--- src/rtl/rom_fetch_ctrl_if.sv ---
// Fetch-side bundle: ROM address/data, redirect/enable controls from execute,
// and the valid/ready instruction stream handed to decode.
interface rom_fetch_ctrl_if;
  logic        fetch_en;
  logic        redirect_valid;
  logic [31:0] redirect_pc;
  logic [31:0] rom_pc;
  logic [31:0] rom_inst;
  logic        out_valid;
  logic        out_ready;
  logic [31:0] out_inst;
  logic [31:0] out_pc;
  logic        out_fault;

  modport slave (
    input  fetch_en, redirect_valid, redirect_pc, rom_inst, out_ready,
    output rom_pc, out_valid, out_inst, out_pc, out_fault
  );

  modport master (
    output fetch_en, redirect_valid, redirect_pc, rom_inst, out_ready,
    input  rom_pc, out_valid, out_inst, out_pc, out_fault
  );
endinterface

--- src/rtl/rom_fetch_ctrl.sv ---
// Instruction-fetch sequencer: drives the ROM PC, tracks the 1-cycle ROM read
// latency and buffers fetched words in a 2-entry queue for decode.
module rom_fetch_ctrl #(
  parameter int          ROM_WORDS = 4,
  parameter logic [31:0] RESET_PC  = 32'h0000_0000,
  parameter logic [31:0] NOP_INST  = 32'hE1A0_0000
) (
  input  logic              clk,
  input  logic              rst,
  rom_fetch_ctrl_if.slave   bus
);

  localparam logic [31:0] ROM_LIMIT = 32'(4 * ROM_WORDS);

  typedef struct packed {
    logic [31:0] inst;
    logic [31:0] pc;
    logic        fault;
  } entry_t;

  logic [31:0] pc_q;
  logic        inflight;
  logic [31:0] inflight_pc;
  logic        inflight_fault;
  entry_t      fifo_q [2];
  logic        wr_ptr;
  logic        rd_ptr;
  logic [1:0]  count;

  logic        pop;
  logic        push;
  logic        issue;
  logic [2:0]  occupancy;
  entry_t      head;

  assign bus.rom_pc    = pc_q;
  assign head          = fifo_q[rd_ptr];
  assign bus.out_valid = (count != 2'd0);

  // Outputs read as zero whenever the queue is empty, so the unreset storage
  // never leaks onto the decode interface.
  assign bus.out_inst  = bus.out_valid ? head.inst  : '0;
  assign bus.out_pc    = bus.out_valid ? head.pc    : '0;
  assign bus.out_fault = bus.out_valid ? head.fault : 1'b0;

  assign pop  = bus.out_valid & bus.out_ready;
  assign push = inflight & ~bus.redirect_valid;

  // NOTE: the in-flight word already owns a slot, so space is judged on
  // queued + in-flight - leaving; this is what makes a push into a full queue impossible.
  assign occupancy = {1'b0, count} + {2'b00, inflight} - {2'b00, pop};
  assign issue     = bus.fetch_en & ~bus.redirect_valid & (occupancy < 3'd2);

  always_ff @(posedge clk) begin
    if (rst) begin
      pc_q           <= RESET_PC;
      inflight       <= 1'b0;
      inflight_pc    <= '0;
      inflight_fault <= 1'b0;
      count          <= 2'd0;
      wr_ptr         <= 1'b0;
      rd_ptr         <= 1'b0;
    end else if (bus.redirect_valid) begin
      // Redirect flushes everything, including a same-cycle pop.
      pc_q     <= {bus.redirect_pc[31:2], 2'b00};
      inflight <= 1'b0;
      count    <= 2'd0;
      wr_ptr   <= 1'b0;
      rd_ptr   <= 1'b0;
    end else begin
      inflight <= issue;
      if (issue) begin
        inflight_pc    <= pc_q;
        inflight_fault <= (pc_q >= ROM_LIMIT);
        pc_q           <= pc_q + 32'd4;
      end
      if (push) wr_ptr <= ~wr_ptr;
      if (pop)  rd_ptr <= ~rd_ptr;
      count <= count + {1'b0, push} - {1'b0, pop};
    end
  end

  // NOTE: queue storage is deliberately not reset; count and the output
  // masking define validity, so only control state needs a reset value.
  always_ff @(posedge clk) begin
    if (!rst && push) begin
      fifo_q[wr_ptr] <= '{inst:  inflight_fault ? NOP_INST : bus.rom_inst,
                          pc:    inflight_pc,
                          fault: inflight_fault};
    end
  end

endmodule

--- src/flat_wrapper.sv ---
// flat-port wrapper written by rule: the top's interface ports become plain ports
module rom_fetch_ctrl_flat 
#(
  parameter int          ROM_WORDS = 4,
  parameter logic [31:0] RESET_PC  = 32'h0000_0000,
  parameter logic [31:0] NOP_INST  = 32'hE1A0_0000
)
  (clk, rst, bus_fetch_en, bus_redirect_valid, bus_redirect_pc, bus_rom_inst, bus_out_ready, bus_rom_pc, bus_out_valid, bus_out_inst, bus_out_pc, bus_out_fault);
  rom_fetch_ctrl_if bus_i ();
  input  logic clk;
  input  logic rst;
  input wire logic [$bits(bus_i.fetch_en)-1:0] bus_fetch_en;
  input wire logic [$bits(bus_i.redirect_valid)-1:0] bus_redirect_valid;
  input wire logic [$bits(bus_i.redirect_pc)-1:0] bus_redirect_pc;
  input wire logic [$bits(bus_i.rom_inst)-1:0] bus_rom_inst;
  input wire logic [$bits(bus_i.out_ready)-1:0] bus_out_ready;
  output wire logic [$bits(bus_i.rom_pc)-1:0] bus_rom_pc;
  output wire logic [$bits(bus_i.out_valid)-1:0] bus_out_valid;
  output wire logic [$bits(bus_i.out_inst)-1:0] bus_out_inst;
  output wire logic [$bits(bus_i.out_pc)-1:0] bus_out_pc;
  output wire logic [$bits(bus_i.out_fault)-1:0] bus_out_fault;
  assign bus_i.fetch_en = bus_fetch_en;
  assign bus_i.redirect_valid = bus_redirect_valid;
  assign bus_i.redirect_pc = bus_redirect_pc;
  assign bus_i.rom_inst = bus_rom_inst;
  assign bus_i.out_ready = bus_out_ready;
  assign bus_rom_pc = bus_i.rom_pc;
  assign bus_out_valid = bus_i.out_valid;
  assign bus_out_inst = bus_i.out_inst;
  assign bus_out_pc = bus_i.out_pc;
  assign bus_out_fault = bus_i.out_fault;
  rom_fetch_ctrl #(.ROM_WORDS(ROM_WORDS), .RESET_PC(RESET_PC), .NOP_INST(NOP_INST)) u_core (.clk(clk), .rst(rst), .bus(bus_i));
endmodule
--- config.mk ---
export PLATFORM = ihp-sg13g2
export DESIGN_NAME = rom_fetch_ctrl_flat
export DESIGN_NICKNAME = d
export VERILOG_FILES = /design/src/rtl/rom_fetch_ctrl_if.sv /design/src/rtl/rom_fetch_ctrl.sv /design/src/flat_wrapper.sv
export SDC_FILE = /design/constraint.sdc
export NUM_CORES = 1
export LEC_CHECK = 0
export BUFFER_PORTS_ARGS = -buffer_cell sg13g2_buf_2
export CORE_ASPECT_RATIO = 1.5
export CORE_MARGIN = 17
export CORE_UTILIZATION = 30
export DETAILED_ROUTE_END_ITERATION = 7
export PLACE_DENSITY = 0.59
export SYNTH_ARGS = -nofsm -noshare
export SYNTH_HDL_FRONTEND = slang
export SYNTH_SLANG_ARGS = --single-unit
--- constraint.sdc ---
create_clock -name clk -period 1.9 [get_ports clk]
set_clock_uncertainty 0.1 [all_clocks]
set_input_delay 0.38 -clock clk [delete_from_list [all_inputs] [get_ports clk]]
set_output_delay 0.38 -clock clk [all_outputs]
set_load 0.01 [all_outputs]
==> impl_metrics.json, run 1 <==
{
  "grt_pass1_wl_mm": 56.7,
  "p_int_mw": 9.93,
  "rsz0062_at_grt": "false",
  "post-route-period-util_pct": 92.4,
  "drv_slew": 0,
  "fin_tns_setup_ns": 0,
  "p_leak_nw": 2350,
  "place.port_buffers": 160,
  "total_power_mw": 11.9,
  "yosys.area.top_type": "dfrbpq_1",
  "clock_sinks": 193,
  "synth_cells": 1033,
  "cts_buffers": 49,
  "yosysMostFrequentCell": "nand2_1",
  "seq_area_frac_synth_pct": 53.3,
  "area_growth_pct": 29.4,
  "via_per_inst": 5.40,
  "outcome": "finished, violations left",
  "pwr-share-comb_pct": 5.4,
  "cp-start-kind": "flip-flop",
  "insertion_delay_ns": 0.29,
  "synthTopCellsByArea": "dfrbpq_1, nand2_1, mux2_1, a21oi_1, nand2b_1",
  "io-pin-count": 167,
  "first_global_vias": 8293,
  "die-width_um": 233,
  "dieArea_mm2": 0.0771,
  "yosysTopAreaCellShare_pct": 53.3,
  "root_buffer": "buf_16",
  "sw_frac_of_total_pct": 16.5,
  "crit_path_end_kind": "output port",
  "clkTransAtPathRegs_ns": 0.02,
  "ys_warn_count": 1,
  "wl_metal2_mm": 20.2,
  "switching_power_mw": 1.96,
  "coreArea_mm2": 0.0584,
  "cp_max_fo": 8,
  "die_y_um": 332,
  "ant_nets": 0,
  "place_hpwl_mm": 28.6,
  "drt-pass1-iter-count": 5,
  "ys_top_cells_by_count": "nand2_1, dfrbpq_1, a21oi_1",
  "h-tree-depth": 5,
  "max_clock_freq_mhz": 570,
  "wire_per_inst_um": 24.8,
  "nets": 1546,
  "relSlewSlack_pct": 85.5,
  "max_cap_viol_count": 0,
  "seqPwrFrac_pct": 50.8,
  "tightestPinTransition_ns": 0.362,
  "initial_core_util_pct": 30.3,
  "n_antenna_cell": 0,
  "synthFlopType": "dfrbpq_1",
  "ctsLongestPathBuffers": 3,
  "cts_tree": "built",
  "hold_viol": 0,
  "timing.final.setup_violations": 0,
  "place.gp.congestion": 0.510,
  "worst_slack_ns": 0.145,
  "clock_power_share_pct": 43.8,
  "netlist_area_mm2": 0.0177,
  "grt-ovfl-total": 0,
  "arrival_ns": 1.27,
  "row_count": 78,
  "avgSynthCellArea_um2": 17.2,
  "max-vdd-ir-drop_v": 0.0119,
  "violations": "max-fanout violations",
  "dr_wl_metal3_mm": 15.9,
  "drc_errors": 0,
  "p_per_area_mw_per_mm2": 518,
  "min_period_ns": 1.75,
  "hold_class": "input port to flip-flop",
  "num_vias": 7972,
  "required_ns": 1.42,
  "grt_max_degree": 17,
  "synth_seq_cells": 193,
  "dp_worst_setup_slack_ns": 0.236,
  "nWellTaps": 0,
  "totalWireLength_mm": 36.6,
  "grt_use_total_pct": 6.36,
  "antenna_found_initial": 0,
  "drv_fanout": 1,
  "wl_metal4_um": 483,
  "ys_types": 36,
  "drive_above_1_share_pct": 17.5,
  "first_iter_violations": 352,
  "worstSetupPathType": "flip-flop to output port"
}
-- metrics by stage --
step | cells | instance area, um2 | hold slack, ns | utilization (%)
after CTS | 1476 | 22900 | 0.123 | 39.3
after global placement | 1426 | 20700 | 0.171 | 35.4
final | 1476 | 22900 | 0.170 | 39.3
after global routing | 1476 | 22900 | 0.107 | 39.3
after detailed placement | 1426 | 20700 | 0.176 | 35.4
after floorplan | 1228 | 19200 | 0.163 | -
-- worst max-delay path: stages, from the launching register on --
cell	delay [ns]
dfrbpq_1	0.28
buf_8	0.14
buf_1	0.15
buf_2	0.15
nand2b_1	0.08
a21oi_1	0.08
buf_2	0.10
-- sequential cells by signal (all words and copies together) (netlist names), named ones only --
register               flops
u_core.inflight_pc        30
u_core.count               2
u_core.fifo_q            126
u_core.bus.rom_pc         30
u_core.wr_ptr              1
u_core.rd_ptr              1
u_core.inflight            1
u_core.inflight_fault      1
-- power by group through the flow --
| stage | Sequential [mW] | Clock [mW] | Combinational [mW] |
|---|---|---|---|
| 4_1_cts | 6.05 | 5.30 | 0.642 |
| 5_1_grt | 6.07 | 5.48 | 0.730 |
| 6_report | 6.05 | 5.21 | 0.642 |
| 3_3_place_gp | 6.08 | 0 | 0.625 |
| 3_5_place_dp | 6.09 | 0 | 0.639 |
| 2_1_floorplan | 6.06 | 0 | 0.437 |
-- cell type report --
| type | count | area, um2 |
|---|---|---|
| fill | 3669 | 35500 |
| sequential | 193 | 9450 |
| multi-input combinational | 727 | 7220 |
| timing repair buffer | 293 | 2530 |
| clock buffer | 49 | 2220 |
| tie | 197 | 1430 |
| inverter | 16 | 87.1 |
| clock inverter | 1 | 5.44 |
-- worst paths after layout --
path | to | cells after the start | slack (ns) | from
min reg2reg | u_core.fifo_q[1][36] | 2 | 0.18 | u_core.fifo_q[1][36]
min | u_core.bus.rom_pc[11] | 3 | 0.17 | bus_redirect_pc[11]
max | bus_out_pc[19] | 6 | 0.15 | flip-flop
max reg2reg | u_core.bus.rom_pc[14] | 6 | 0.33 | u_core.bus.rom_pc[10]
-- metal layers --
layer,part of all wire [%],GRT usage (%)
Metal4,1.3,0
Metal5,0.085,0
Metal3,43,9.95
Metal2,55,16.1
-- logic make-up after synthesis --
family	Yosys count	synth area share, %
DFF	193	53.3
muxes	63	6.45
and+or+nand+nor	433	21.6
xor gates and xnor gates	11	0.900
AOI/OAI and AO/OA	220	11.7
other	2	0.0818
buffers and inverters	111	5.92
-- cell usage in the layout (no fill, tap or decap), drive strengths merged --
cell type / netlist / routed
or3: 1 / 1
nor3: 9 / 9
a22oi: 2 / 2
or2: 13 / 13
tielo: 1 / 4
nor4: 25 / 25
or4: 4 / 4
a21o: 2 / 2
nor2b: 4 / 4
and3: 4 / 4
dfrbpq: 193 / 193
tiehi: 1 / 193
nand2: 198 / 198
nand2b: 93 / 93
xor2: 3 / 3
a21oi: 130 / 130
inv: 16 / 17
nor2: 36 / 36
nand3: 16 / 16
nand4: 5 / 5
buf: 95 / 342
o21ai: 84 / 84
a221oi: 2 / 2
xnor2: 8 / 8
nand3b: 2 / 2
and4: 16 / 16
and2: 7 / 7
mux2: 63 / 63
-- repair_timing --
action                                  4_1_cts  5_1_grt
setup buffers                                 0        0
hold endpoints to repair                      0        0
hold buffers                                  0        0
resized for setup                             1        2
endpoints found under the setup margin       46        6
Power figures use the tool's default switching activity.
==> run 2: changes to the inputs <==
- CORE_ASPECT_RATIO: 1.5 -> 2
- CORE_UTILIZATION: 30 -> 40
- PLACE_DENSITY: 0.59 -> 0.72
==> run 2 against run 1 <==
Compared with the run above:
- the flow still finishes with violations (max-fanout violations)
- highest routed layer is now Metal4
- design area barely moved
- setup slack improved by 0.074 ns
- combinational power fell by 2%
- via count rose by 1.0%
- core utilization rose by 13 points
- critical path depth did not move
- clock power barely moved
- sequential share of layout area barely moved
- sequential cell count did not move
- routed wire length fell by 4.1%
==> impl_metrics.json, run 2 (synthesis results as in run 1) <==
{
  "violations": "max-fanout violations",
  "nets": 1547,
  "h-tree-depth": 5,
  "area_growth_pct": 29.5,
  "dp_cells": 1427,
  "die_y_um": 332,
  "clock_power_share_pct": 43.7,
  "multiInputGateArea_mm2": 0.00722,
  "switching_power_mw": 1.94,
  "fin_tns_setup_ns": 0,
  "coreArea_mm2": 0.0437,
  "grt_pass1_wl_mm": 54.1,
  "io-pin-count": 167,
  "max_cap_viol_count": 0,
  "p_leak_nw": 1430,
  "seqPwrFrac_pct": 51.0,
  "insertion_delay_ns": 0.29,
  "seqCellArea_mm2": 0.00946,
  "root_buffer": "buf_16",
  "clkTransAtPathRegs_ns": 0.02,
  "wire_per_inst_um": 23.8,
  "die-width_um": 183,
  "relSlewSlack_pct": 86.7,
  "busiest_layer": "Metal2",
  "max-vdd-ir-drop_v": 0.00871,
  "dieArea_mm2": 0.0607,
  "drt-pass1-iter-count": 5,
  "pwr-share-comb_pct": 5.3,
  "timing.final.setup_violations": 0,
  "cp_max_fo": 8,
  "nFillCells": 2493,
  "cp-start-kind": "flip-flop",
  "initial_core_util_pct": 40.6,
  "arrival_ns": 1.20,
  "max_clock_freq_mhz": 595,
  "finalInstanceArea_mm2": 0.0230,
  "worst_path_max_delay_cell": "dfrbpq_2",
  "required_ns": 1.42,
  "grt-ovfl-total": 0,
  "outcome": "finished, violations left",
  "crit_chain": "buf_8, buf_1, buf_1, nand2b_1, a21oi_1, buf_2",
  "largest_reg_flops": 126,
  "use_metal3_pct": 11.0,
  "first_iter_violations": 408,
  "cts_buffers": 49,
  "drc_errors": 0,
  "final_common_cell": "nand2_1",
  "tightestPinTransition_ns": 0.335,
  "first_global_vias": 8047,
  "placed_cell_area_mm2": 0.0207,
  "hold_class": "input port to flip-flop",
  "worstSetupPathType": "flip-flop to output port",
  "place.port_buffers": 160,
  "n_antenna_cell": 0,
  "max_stage_delay_ns": 0.23,
  "totalWireLength_mm": 35.1,
  "min_period_ns": 1.68,
  "crit_top_cell": "buf_1",
  "sw_frac_of_total_pct": 16.3,
  "num_vias": 8055,
  "max_flop_register": "u_core.fifo_q",
  "clock_sinks": 193,
  "ctsLongestPathBuffers": 3,
  "drv_slew": 0,
  "final_cell_mix": "nand2_1, tiehi, dfrbpq_1, buf_2, a21oi_1",
  "ant_nets": 0,
  "p_int_mw": 9.93,
  "drv_fanout": 1,
  "total_power_mw": 11.9,
  "grt.metal4_usage_pct": 0.123,
  "cts_tree": "built",
  "grt_max_degree": 17,
  "stdcell_count": 1477,
  "hold_viol": 0,
  "place_hpwl_mm": 27.4,
  "antenna_found_initial": 0,
  "nWellTaps": 0,
  "use_metal2_pct": 21.0,
  "row_count": 78,
  "crit_path_end_kind": "output port",
  "post-route-period-util_pct": 88.4,
  "p_per_area_mw_per_mm2": 517,
  "drive_above_1_share_pct": 17.5,
  "place.gp.congestion": 0.526,
  "rsz0062_at_grt": "false",
  "grt_use_total_pct": 7.75,
  "cts_hold_buffers": 0,
  "via_per_inst": 5.45
}
==> run 2: cell types whose count changed in the layout (fill, tap and decap cells not counted), sizes merged <==
cell	previous run	this run
buf	342	343
==> run 2: per-stage QoR <==
step                setup WS (ns)  utilization, %  hold slack (ns)
floorplan                   0.479               -            0.163
global placement            0.271            47.4            0.171
detailed placement          0.176            47.4            0.176
CTS                        0.0317            52.5            0.141
global route               0.0728            52.5            0.137
finish                      0.219            52.5            0.169
==> run 2: path summary, 6_finish.rpt <==
kind	startpoint	end	slack, ns	cells after the start
max	flip-flop	bus_out_inst[20]	0.22	6
min	bus_redirect_pc[11]	u_core.bus.rom_pc[11]	0.17	3
max reg2reg	u_core.bus.rom_pc[20]	u_core.bus.rom_pc[27]	0.26	6
min reg2reg	u_core.fifo_q[0][55]	u_core.fifo_q[0][55]	0.18	2
==> run 2: cell type report <==
cell class / instances / area share, %
flip-flops and latches: 193 / 41.2
tie cells: 197 / 6.23
inverters: 16 / 0.379
repair buffers: 294 / 11.1
multi-input cells: 727 / 31.4
clock inverters: 1 / 0.0237
clock buffers: 49 / 9.68
==> run 2: timing repair <==
action                     in CTS  in global routing
setup endpoints to repair       0                 19
setup buffers                   0                  0
gates resized for setup         0                  3
==> run 2: critical path: cells and delay by family (launching register included) <==
kind,cells,cell delay [ns]
and+or+nand+nor,1,0.10
buffers and inverters,4,0.52
DFF,1,0.23
AOI/OAI and AO/OA,1,0.07
==> run 2: routing by layer <==
layer	routed length [um]	vias to the layer above
Metal5	0	-
Metal4	1250	0
Metal3	14200	172
Metal2	19600	3544
Metal1	-	4339
==> run 2: power groups by stage <==
| stage | registers (mW) | clock network, mW | logic (mW) |
|---|---|---|---|
| finish | 6.06 | 5.18 | 0.628 |
| global route | 6.09 | 5.43 | 0.709 |
| CTS | 6.06 | 5.23 | 0.624 |
| detailed placement | 6.10 | 0 | 0.617 |
| global placement | 6.09 | 0 | 0.598 |
| floorplan | 6.06 | 0 | 0.437 |
